`src/rtl/tomasulo_fetch_unit.sv`:
```
// Fetch stage for the tomasulo core: walks the PC from START_PC up to END_PC,
// reads a 1-cycle synchronous instruction memory and buffers {instr, pc} for issue.
module tomasulo_fetch_unit #(
  parameter int PC_W     = 4,
  parameter int INSTR_W  = 16,
  parameter int DEPTH    = 4,
  parameter int START_PC = 0,
  parameter int END_PC   = 6
) (
  input  logic                     clk1,
  input  logic                     rst_n,
  input  logic                     start,
  output logic                     imem_rd,
  output logic [PC_W-1:0]          imem_addr,
  input  logic [INSTR_W-1:0]       imem_data,
  output logic                     iss_valid,
  output logic [INSTR_W-1:0]       iss_instr,
  output logic [PC_W-1:0]          iss_pc,
  input  logic                     iss_ready,
  input  logic                     redir_valid,
  input  logic [PC_W-1:0]          redir_pc,
  output logic                     busy,
  output logic                     done,
  output logic [$clog2(DEPTH):0]   q_count
);

  localparam int AW = $clog2(DEPTH);
  localparam int CW = AW + 1;
  localparam int EW = INSTR_W + PC_W;
  localparam logic [PC_W-1:0] START_V = PC_W'(START_PC);
  localparam logic [PC_W-1:0] END_V   = PC_W'(END_PC);
  localparam logic [CW-1:0]   DEPTH_V = CW'(DEPTH);

  typedef enum logic [1:0] {S_IDLE, S_FETCH, S_DRAIN, S_DONE} state_t;

  state_t           r_state;
  state_t           w_state_next;
  logic [PC_W-1:0]  r_pc;
  logic [PC_W-1:0]  w_pc_next;
  logic [PC_W-1:0]  w_pc_inc;
  logic [PC_W-1:0]  r_tag;
  logic             r_inflight;
  logic [AW-1:0]    r_wr_ptr;
  logic [AW-1:0]    r_rd_ptr;
  logic [CW-1:0]    r_count;
  logic [EW-1:0]    r_mem [DEPTH];
  logic [EW-1:0]    w_head;

  logic w_active;
  logic w_flush;
  logic w_credit;
  logic w_rd;
  logic w_push;
  logic w_pop;

  assign w_active = (r_state == S_FETCH) || (r_state == S_DRAIN);
  assign w_flush  = redir_valid && w_active;
  // The in-flight read holds a slot, so a full queue can never be pushed.
  assign w_credit = (r_count + CW'(r_inflight)) < DEPTH_V;
  // No new read in a redirect cycle: its data would only be thrown away.
  assign w_rd     = (r_state == S_FETCH) && (r_pc != END_V) && w_credit && !redir_valid;
  assign w_pc_inc = r_pc + PC_W'(1);
  assign w_push   = r_inflight && !w_flush;
  assign w_pop    = iss_valid && iss_ready;

  always_comb begin
    w_state_next = r_state;
    w_pc_next    = r_pc;
    if (w_flush) begin
      w_pc_next    = redir_pc;
      w_state_next = (redir_pc == END_V) ? S_DRAIN : S_FETCH;
    end else begin
      unique case (r_state)
        S_IDLE, S_DONE: begin
          if (start) begin
            w_state_next = S_FETCH;
            w_pc_next    = START_V;
          end
        end
        S_FETCH: begin
          if (w_rd) w_pc_next = w_pc_inc;
          if ((w_rd && (w_pc_inc == END_V)) || (!w_rd && (r_pc == END_V)))
            w_state_next = S_DRAIN;
        end
        S_DRAIN: begin
          if ((r_count == '0) && !r_inflight) w_state_next = S_DONE;
        end
        default: w_state_next = S_IDLE;
      endcase
    end
  end

  always_ff @(posedge clk1 or negedge rst_n) begin
    if (!rst_n) begin
      r_state    <= S_IDLE;
      r_pc       <= START_V;
      r_inflight <= 1'b0;
      r_tag      <= '0;
      r_wr_ptr   <= '0;
      r_rd_ptr   <= '0;
      r_count    <= '0;
    end else begin
      r_state    <= w_state_next;
      r_pc       <= w_pc_next;
      r_inflight <= w_rd;
      if (w_rd) r_tag <= r_pc;
      if (w_flush) begin
        r_wr_ptr <= '0;
        r_rd_ptr <= '0;
        r_count  <= '0;
      end else begin
        if (w_push) r_wr_ptr <= r_wr_ptr + AW'(1);
        if (w_pop)  r_rd_ptr <= r_rd_ptr + AW'(1);
        case ({w_push, w_pop})
          2'b10:   r_count <= r_count + CW'(1);
          2'b01:   r_count <= r_count - CW'(1);
          default: r_count <= r_count;
        endcase
      end
    end
  end

  // Queue storage needs no reset; occupancy alone says which entries are live.
  always_ff @(posedge clk1) begin
    if (w_push) r_mem[r_wr_ptr] <= {imem_data, r_tag};
  end

  assign w_head    = r_mem[r_rd_ptr];
  assign iss_valid = (r_count != '0);
  assign iss_instr = iss_valid ? w_head[EW-1:PC_W] : '0;
  assign iss_pc    = iss_valid ? w_head[PC_W-1:0] : '0;
  assign imem_rd   = w_rd;
  assign imem_addr = w_rd ? r_pc : '0;
  assign busy      = w_active;
  assign done      = (r_state == S_DONE);
  assign q_count   = r_count;

endmodule

```
`config.mk`:
```
export PLATFORM = asap7
export DESIGN_NAME = tomasulo_fetch_unit
export DESIGN_NICKNAME = d
export VERILOG_FILES = /design/src/rtl/tomasulo_fetch_unit.sv
export SDC_FILE = /design/constraint.sdc
export NUM_CORES = 1
export LEC_CHECK = 0
export ABC_AREA = 1
export BUFFER_PORTS_ARGS = -buffer_cell BUFx2_ASAP7_75t_R
export CORE_UTILIZATION = 52
export CORNER = TC
export DETAILED_ROUTE_END_ITERATION = 12
export PLACE_DENSITY_LB_ADDON = 0.08
export SLEW_MARGIN = 20
export SYNTH_ARGS = -nofsm -noshare
export SYNTH_HDL_FRONTEND = slang
export SYNTH_SLANG_ARGS = --single-unit
```
`constraint.sdc`:
```
# times in ps, capacitances in fF
create_clock -name clk1 -period 320 [get_ports clk1]
set_input_delay 32 -clock clk1 [delete_from_list [all_inputs] [get_ports clk1]]
set_output_delay 32 -clock clk1 [all_outputs]
set_load 2 [all_outputs]
```
## After elaboration in Yosys (flattened, before gate mapping)

Memories as Yosys holds them, arrays and structs flattened.
Index checks and enable logic that the tools add are counted.

- Register bits after elaboration: 18
- Output and inout bits: 31
- Memory bits (writable): 80
- Memories: 1

Memories:

| memory | depth | bits a word | rd ports | clocked after Yosys merged registers in | write ports | RTL line | RTL |
|---|---|---|---|---|---|---|---|
| r_mem | 4 | 20 | 1 | 0 | 1 | 46 | `logic [EW-1:0] r_mem [DEPTH];` |

- $add $sub $neg: 6
- Muxes and demuxes: 21
- Reductions and logical operators: 25
- Order comparisons: 1
- Equality and inequality tests: 13

Operator list:

| kind | count |
|---|---|
| 4-bit two-way mux | 5 |
| 2-bit two-way mux | 9 |
| 16-bit two-way mux | 1 |
| 4-bit by 3-bit equality test with 1-bit output, second input constant | 3 |
| 1-bit logical AND | 9 |
| 3-bit nonzero test | 3 |
| 4-bit one-hot mux with 2 select lines | 1 |
| 2-bit equality test, second input constant | 3 |
| 3-bit by 2-bit != test with 1-bit output, second input constant | 2 |
| 3-bit != test, second input constant | 2 |
| 2-bit one-hot mux with 3 select lines | 1 |
| 3-bit one-hot mux with 2 select lines | 1 |
| 3-bit AND reduction | 2 |
| 2-bit by 1-bit adder with 2-bit output, second input constant | 2 |
| 4-bit by 1-bit adder with 4-bit output, second input constant | 1 |
| 2-bit by 1-bit equality test with 1-bit output, second input constant | 2 |
| 1-bit logical NOT | 4 |
| 4-bit by 3-bit != test with 1-bit output, second input constant | 1 |
| 2-bit nonzero test | 2 |
| 3-bit by 1-bit adder with 3-bit output | 1 |
| 3-bit by 1-bit adder with 3-bit output, second input constant | 1 |
| 3-bit logical NOT | 1 |
| 3-bit less-than comparator, second input constant | 1 |
| 3-bit two-way mux | 1 |
| 5 further kinds | 7 |

## Logic depth before layout (Yosys ltp)

Gate-level depths: netlist (run 1).

- Depth after elaboration: 10
- Depth in mapped cells: 8
- Depth with buffers taken out: 8

## Worst setup path before layout (run 1)

No wires, ideal clock.

- Path kind: flip-flop to flip-flop
- Start point: register r_pc[0]
- End point: register r_pc[3]
- Cell stages (with the launch flop): 9
- Period minus slack after synthesis: 263.9 ps
- Slack: 56.1 ps
- Data required time: 293.5 ps
- Arrival: 237.3 ps
- Library setup time: 26.5 ps
- Cell sequence: DFFASRHQNx1 -> INVx1 -> NOR2x1 -> NAND2x1 -> AND2x4 -> AOI21x1 -> INVx2 -> NAND2x1 -> OAI21x1

- Longest elaborated chain between the ends: 6

RTL lines:

| element | RTL line | RTL |
|---|---|---|
| from (decl) | 38 | `logic [PC_W-1:0] r_pc;` |
| from (signal assigned) | 104 | `r_pc <= w_pc_next;` |
| branches (longest 6 deep; another with 4-bit by 1-bit adder with 4-bit output) | - |  |

Several ways; the timed one is not identified. The select of a mux whose other input is x is not followed.
A chain may end at the register's enable or synchronous reset.

## Worst setup path after layout (run 1)

- Start point: register r_count[0] (netlist: q_count[0])
- End point: output port imem_addr[3]

- Longest elaborated chain between the ends: 5

RTL lines:

| element | RTL line | RTL |
|---|---|---|
| from (decl) | 45 | `logic [CW-1:0] r_count;` |
| from (signal assigned) | 115 | `2'b10: r_count <= r_count + CW'(1);` |
| from (signal assigned) | 116 | `2'b01: r_count <= r_count - CW'(1);` |
| from (signal assigned) | 117 | `default: r_count <= r_count;` |
| 3-bit by 1-bit adder with 3-bit output | 59 | `assign w_credit = (r_count + CW'(r_inflight)) < DEPTH_V;` |
| 3-bit less-than comparator | 59 |  |
| 1-bit logical AND (2 in series) | 61 | `assign w_rd = (r_state == S_FETCH) && (r_pc != END_V) && w_credit && !redir_valid;` |
| 4-bit two-way mux | 133 | `assign imem_addr = w_rd ? r_pc : '0;` |
| to (decl) | 14 | `output logic [PC_W-1:0] imem_addr,` |

No other way between the ends.

==> results of run 1 <==
layout make-up:
class                   count  share of cell area (%)
clock buffers              13                   1.958
clock inverters             3                  0.2999
inverters                  35                   1.994
multi-input cells         361                   43.95
flip-flops and latches     98                   36.49
well taps                  86                   3.035
tie cells                  18                  0.9527
repair buffers            111                   11.33
timing repair:
| action | in CTS | in global routing |
|---|---|---|
| hold buffers | 23 | 1 |
| hold endpoints to repair | 85 | 1 |
| cloned | 1 | 1 |
| endpoints found under the setup margin | 25 | 25 |
| pin swaps | 7 | 5 |
| setup buffers | 11 | 2 |
| gates resized for setup | 13 | 4 |
worst max-delay path, stage by stage (launching register included):
cell and delay [ps]:
DFFASRHQNx1 77, NOR2x1 25, NAND2x1 16, XOR2x2 33, NAND2x2 31, NOR2x2 19
BUFx6f 21
final timing paths:
path                       slack, ps  depth (start not counted)      endpoint
max in group asynchronous        276                          4   r_rd_ptr[1]
hold / removal                     4                          4       r_pc[2]
setup reg to reg                  24                          7   r_mem[3][8]
min in group asynchronous         14                          4       r_pc[3]
hold reg to reg                   51                          1   r_mem[3][8]
setup / recovery                  -1                          6  imem_addr[3]
power by group through the flow:
stage	clock [W]	sequential (W)	combinational (W)
after floorplan	0	0.000787	0.000732
after global placement	0	0.000793	0.000898
after detailed placement	0	0.000797	0.000904
after CTS	0.000224	0.000775	0.000944
after global routing	0.000234	0.000785	0.00100
final	0.000219	0.000774	0.000950
cell usage after synthesis (all sizes together) (3+ instances only):
cell type | count | area [µm²]
OA21 | 6 | 0.6124
AND3 | 3 | 0.2624
XOR2 | 3 | 0.4811
DFFHQN | 80 | 23.33
BUF | 32 | 3.339
AOI21 | 104 | 12.13
OAI21 | 16 | 1.866
AND2 | 4 | 0.4082
OR3 | 7 | 0.6707
INV | 35 | 1.589
AOI22 | 3 | 0.4374
NOR2 | 99 | 8.952
DFFASRHQN | 18 | 6.823
AO21 | 86 | 7.523
NAND2 | 25 | 2.304
metal layers:
| layer | global-route usage [%] | wire, µm | vias up | share of wire [%] |
|---|---|---|---|---|
| M1 | - | - | 1944 | - |
| M2 | 19.00 | 514 | 2655 | 40 |
| M3 | 18.22 | 652 | 170 | 51 |
| M4 | 2.019 | 72 | 37 | 5.6 |
| M5 | 3.107 | 36 | 0 | 2.8 |
| M6 | 0 | 0 | 0 | 0 |
| M7 | 0 | 0 | - | 0 |
sequential cells by signal (all words and copies together), names as in the netlist:
signal / count
r_rd_ptr: 2
r_pc: 4
r_state: 2
q_count: 3
r_mem: 80
r_tag: 4
r_wr_ptr: 2
r_inflight: 1
layout by cell type, fill, tap and decap left out, types with 5 or more instances in the layout:
| master | n |
|---|---|
| BUFx4 | 9 |
| BUFx3 | 25 |
| INVx1 | 28 |
| BUFx6f | 10 |
| BUFx2 | 76 |
| DFFHQNx1 | 80 |
| TIEHIx1 | 18 |
| NAND2x1 | 24 |
| INVx2 | 6 |
| NOR2x1 | 94 |
| DFFASRHQNx1 | 18 |
| AO21x1 | 86 |
| AOI21x1 | 104 |
| OA21x2 | 6 |
| OAI21x1 | 16 |
| NOR2x2 | 5 |
metrics by stage:
step | hold WS [ps] | cell area, µm² | power (W) | utilization [%] | setup TNS (ps)
finish | 4.053 | 82.64 | 0.001944 | 61.03 | -2.385
global route | 0.3993 | 82.64 | 0.002023 | 61.03 | -61.87
CTS | 0.5751 | 82.17 | 0.001943 | 60.68 | -23.05
detailed placement | 46.42 | 77.32 | 0.001701 | 57.10 | 0
global placement | 46.53 | 77.32 | 0.001691 | 57.10 | 0
floorplan | 10.84 | 72.10 | 0.001518 | - | 0
cell families after synthesis:
family | synth area share (%)
other | 0.06130
xor gates and xnor gates | 0.8991
AOI/OAI and AO/OA | 31.63
and+or+nand+nor | 18.25
buffers and inverters | 6.906
DFF | 42.26
==> results.sh, run 1 <==
export IMPL_cap_violations=0
export IMPL_nets=659
export IMPL_p_leak_nw=68.09
export IMPL_worstPathRequired_ps=288
export IMPL_setup_slack_ps=-1.109
export IMPL_worst_slew_pin_slew_ps=89.32
export IMPL_skew_ps=5.488
export IMPL_synth_warnings=1
export IMPL_grt_setup_unrepaired="yes"
export IMPL_die_y_um=13.71
export IMPL_core_um2=135.4
export IMPL_clk_latency_ps=67
export IMPL_worstPathArrival_ps=289
export IMPL_fmax_ghz=3.114
export IMPL_grt_pass1_wl_um=2152
export IMPL_place_inst=670
export IMPL_drc=0
export IMPL_numPortBuffers=55
export IMPL_clock_power_share_pct=11.3
export IMPL_power_frac_comb_pct=48.9
export IMPL_slew_headroom_pct=72.09
export IMPL_syn_area_um2=71.36
export IMPL_pwr_share_seq_pct=39.8
export IMPL_synth_seq_cells=98
export IMPL_holdCritPathClass="input port to flop"
export IMPL_hold_viol=0
export IMPL_die_w_um=13.71
export IMPL_setup_viol=3
export IMPL_cts_buffer_depth=2
export IMPL_fin_crit_ps=321.1
export IMPL_fin_cells=725
export IMPL_avgSynthCellArea_um2=0.1357
export IMPL_clockRootBuffer="BUFx4"
export IMPL_antenna_cells=0
export IMPL_drtIter0Drc=43
export IMPL_switchingPower_w=0.0007630
export IMPL_avgViaCountPerCell=6.629
export IMPL_min_from="redir_pc[2]"
export IMPL_vdd_drop_max_mv=6.742
export IMPL_yosysUniqueCellTypes=27
export IMPL_clkSinkCount=98
export IMPL_violations="setup timing"
export IMPL_layout_drive_gt1_share_pct=24.88
export IMPL_dieArea_um2=188.1
export IMPL_outcome="complete, but fails checks"
export IMPL_cts_inserted_buffers=9
export IMPL_internal_power_w=0.001181
export IMPL_swShare_pct=39.26
export IMPL_postRouteAntennaNets=0
export IMPL_seq_area_um2=30.15
export IMPL_track_usage_pct=8.713
export IMPL_power_per_cell_area_nw_per_um2=23520
export IMPL_globalplace_congestion=0.5338
export IMPL_overflow=0
export IMPL_htree_levels=3
export IMPL_hpwl_um=877.6
export IMPL_async_reset_ff_share_pct=18.37
export IMPL_min_period_over_period_pct=100.3
export IMPL_synth_ff_type="DFFHQNx1"
export IMPL_routed_wl_um=1275
export IMPL_firstDrtPassIters=3
export IMPL_route_detailed_wl_per_inst_um=1.759
export IMPL_grt_max_degree=41
export IMPL_vias=4806
export IMPL_crit_start="q_count[0]"
export IMPL_cts_clk_slew_worst_paths_ps=31
export IMPL_pin_count=56
export IMPL_worstSetupPathType="flop to output port"
export IMPL_synth_cells=526
export IMPL_dp_slack_ps=39.85
export IMPL_start_kind="flop"
export IMPL_multiInputGateArea_um2=36.32
export IMPL_r2r_start="r_state[0]"
export IMPL_yosysSeqAreaShare_pct=42.26
export IMPL_drv_slew=0
export IMPL_grt_pass1_vias=4654
export IMPL_fillers=733
export IMPL_initial_core_util_pct=52.69
export IMPL_area_delta_synth_final_pct=15.81
export IMPL_row_count=43
export IMPL_crit_fanout=5
export IMPL_cp_end_kind="output port"
export IMPL_cts_tree="built"
(Power assumes the default switching activity.)
==> run 2: changes to the inputs <==
Settings changed: CTS_BUF_LIST set to BUFx4_ASAP7_75t_R.
==> results.sh, run 2 (synthesis results as in run 1) <==
export IMPL_outcome="complete, but fails checks"
export IMPL_violations="setup timing"
export IMPL_setup_slack_ps=-0.8200
export IMPL_cts_buffer_depth=2
export IMPL_avgViaCountPerCell=6.611
export IMPL_switchingPower_w=0.0007631
export IMPL_crit_chain="NOR2x1 -> NAND2x1 -> XOR2x2 -> NAND2x2 -> NOR2x2 -> BUFx6f"
export IMPL_grtUsagem3_pct=18.32
export IMPL_vias=4793
export IMPL_pin_count=56
export IMPL_numPortBuffers=55
export IMPL_hold_viol=0
export IMPL_skew_ps=5.198
export IMPL_power_per_cell_area_nw_per_um2=23260
export IMPL_fillers=736
export IMPL_cap_violations=0
export IMPL_final_cell_mix="104 x AOI21x1, 94 x NOR2x1, 86 x AO21x1"
export IMPL_crit_slowest_cell="DFFASRHQNx1"
export IMPL_seq_area_um2=30.15
export IMPL_internal_power_w=0.001151
export IMPL_layout_drive_gt1_share_pct=24.88
export IMPL_grt_pass1_vias=4665
export IMPL_area_delta_synth_final_pct=15.32
export IMPL_globalplace_congestion=0.5338
export IMPL_postRouteAntennaNets=0
export IMPL_crit_fanout=5
export IMPL_cp_end_kind="output port"
export IMPL_p_leak_nw=67.49
export IMPL_cp_depth=6
export IMPL_power_w=0.001914
export IMPL_pwr_share_seq_pct=40.4
export IMPL_use_m2_pct=18.94
export IMPL_clockRootBuffer="BUFx4"
export IMPL_m2Wirelength_um=511
export IMPL_core_um2=135.4
export IMPL_start_kind="flop"
export IMPL_multiInputGateArea_um2=36.32
export IMPL_wl_m4_um=73
export IMPL_worst_slew_pin_slew_ps=88.61
export IMPL_route_detailed_wl_per_inst_um=1.761
export IMPL_grt_setup_unrepaired="yes"
export IMPL_clk_latency_ps=67
export IMPL_setup_viol=3
export IMPL_htree_levels=3
export IMPL_hpwl_um=877.6
export IMPL_die_w_um=13.71
export IMPL_die_y_um=13.71
export IMPL_grt_busiest_layer="M2"
export IMPL_nets=659
export IMPL_grt_max_degree=41
export IMPL_firstDrtPassIters=3
export IMPL_max_flop_register="r_mem"
export IMPL_worstPathArrival_ps=289
export IMPL_final_common_cell="AOI21x1"
export IMPL_path_buf_inv=1
export IMPL_overflow=0
export IMPL_row_count=43
export IMPL_routed_wl_um=1277
export IMPL_grt_pass1_wl_um=2154
export IMPL_fin_crit_ps=320.8
export IMPL_largest_reg_flops=80
export IMPL_worstSetupPathType="flop to output port"
export IMPL_cts_inserted_buffers=9
export IMPL_dieArea_um2=188.1
export IMPL_totalNegativeSetupSlack_ps=-1.522
export IMPL_drc=0
export IMPL_antenna_cells=0
export IMPL_hold_path_depth=4
export IMPL_fmax_ghz=3.117
export IMPL_path_delay_family="simple AND/OR/NAND/NOR gates"
export IMPL_cts_tree="built"
export IMPL_reg2reg_depth=7
export IMPL_clkSinkCount=98
export IMPL_worstPathRequired_ps=288
export IMPL_min_period_over_period_pct=100.3
export IMPL_power_frac_comb_pct=49.6
export IMPL_top_regs="r_mem: 80 flops, r_pc: 4 flops, r_tag: 4 flops"
export IMPL_clock_power_share_pct=9.9
export IMPL_place_inst=670
export IMPL_track_usage_pct=8.724
export IMPL_vdd_drop_max_mv=6.914
export IMPL_holdCritPathClass="input port to flop"
export IMPL_m4_usage_pct=2.019
export IMPL_drtIter0Drc=54
export IMPL_fin_cells=725
export IMPL_slowest_delay_ps=77
export IMPL_initial_core_util_pct=52.69
export IMPL_wl_m3_um=656
export IMPL_cts_clk_slew_worst_paths_ps=31
export IMPL_drv_slew=0
export IMPL_swShare_pct=39.86
export IMPL_slew_headroom_pct=72.31
-- run 2: changes by cell type in the layout (fill, tap and decap cells not counted), sizes merged --
cell,previous run,this run
BUF,124,122
INV,38,40
-- run 2: path summary, 6_finish.rpt --
kind | startpoint | slack, ps | to
min | redir_pc[2] | 4 | r_pc[2]
min in group asynchronous | rst_n | 14 | r_pc[3]
min reg2reg | r_mem[3][8] | 51 | r_mem[3][8]
max | q_count[0] | -0.8 | imem_addr[3]
max in group asynchronous | rst_n | 276 | r_rd_ptr[1]
max reg2reg | r_state[0] | 24 | r_mem[3][8]
-- run 2: power groups by stage --
| stage | clock, W | sequential (W) | combinational, W |
|---|---|---|---|
| after floorplan | 0 | 0.000787 | 0.000732 |
| after global placement | 0 | 0.000793 | 0.000898 |
| after detailed placement | 0 | 0.000797 | 0.000904 |
| after CTS | 0.000195 | 0.000775 | 0.000944 |
| after global routing | 0.000205 | 0.000786 | 0.00100 |
| final | 0.000190 | 0.000774 | 0.000950 |
-- run 2: repair_timing --
item,in CTS,in global routing
setup endpoints to repair,25,25
endpoints found under the hold margin,85,1
setup buffers,11,2
gates cloned,1,1
gates resized for setup,13,4
pin swaps,7,5
hold buffers,23,1
-- run 2: layout make-up --
cell class	instances	area share [%]
multi-input cells	361	44.14
flip-flops and latches	98	36.64
repair buffers	111	11.37
well taps	86	3.047
inverters	35	2.002
clock buffers	11	1.364
tie cells	18	0.9568
clock inverters	5	0.4784
-- run 2: metrics by stage --
stage          instance area (µm²)  setup slack [ps]  util [%]  hold WS, ps
2_1_floorplan                72.10             56.13         -        10.84
3_3_place_gp                 77.32             43.61     57.10        46.53
3_5_place_dp                 77.32             39.85     57.10        46.42
4_1_cts                      81.82            -7.769     60.42       0.6771
5_1_grt                      82.29            -13.72     60.77       0.3359
6_report                     82.29           -0.8200     60.77        4.428
-- run 2: routing by layer --
layer,vias to the layer above,part of all wire [%]
M1,1944,-
M2,2636,40
M3,176,51
M4,37,5.7
M5,0,2.8
M6,0,0
M7,-,0
-- run 2: worst min-delay path: cells and delay by family --
family,cells,cell delay [ps]
AOI/OAI and AO/OA,2,29
and+or+nand+nor,1,13
buffers and inverters,1,16
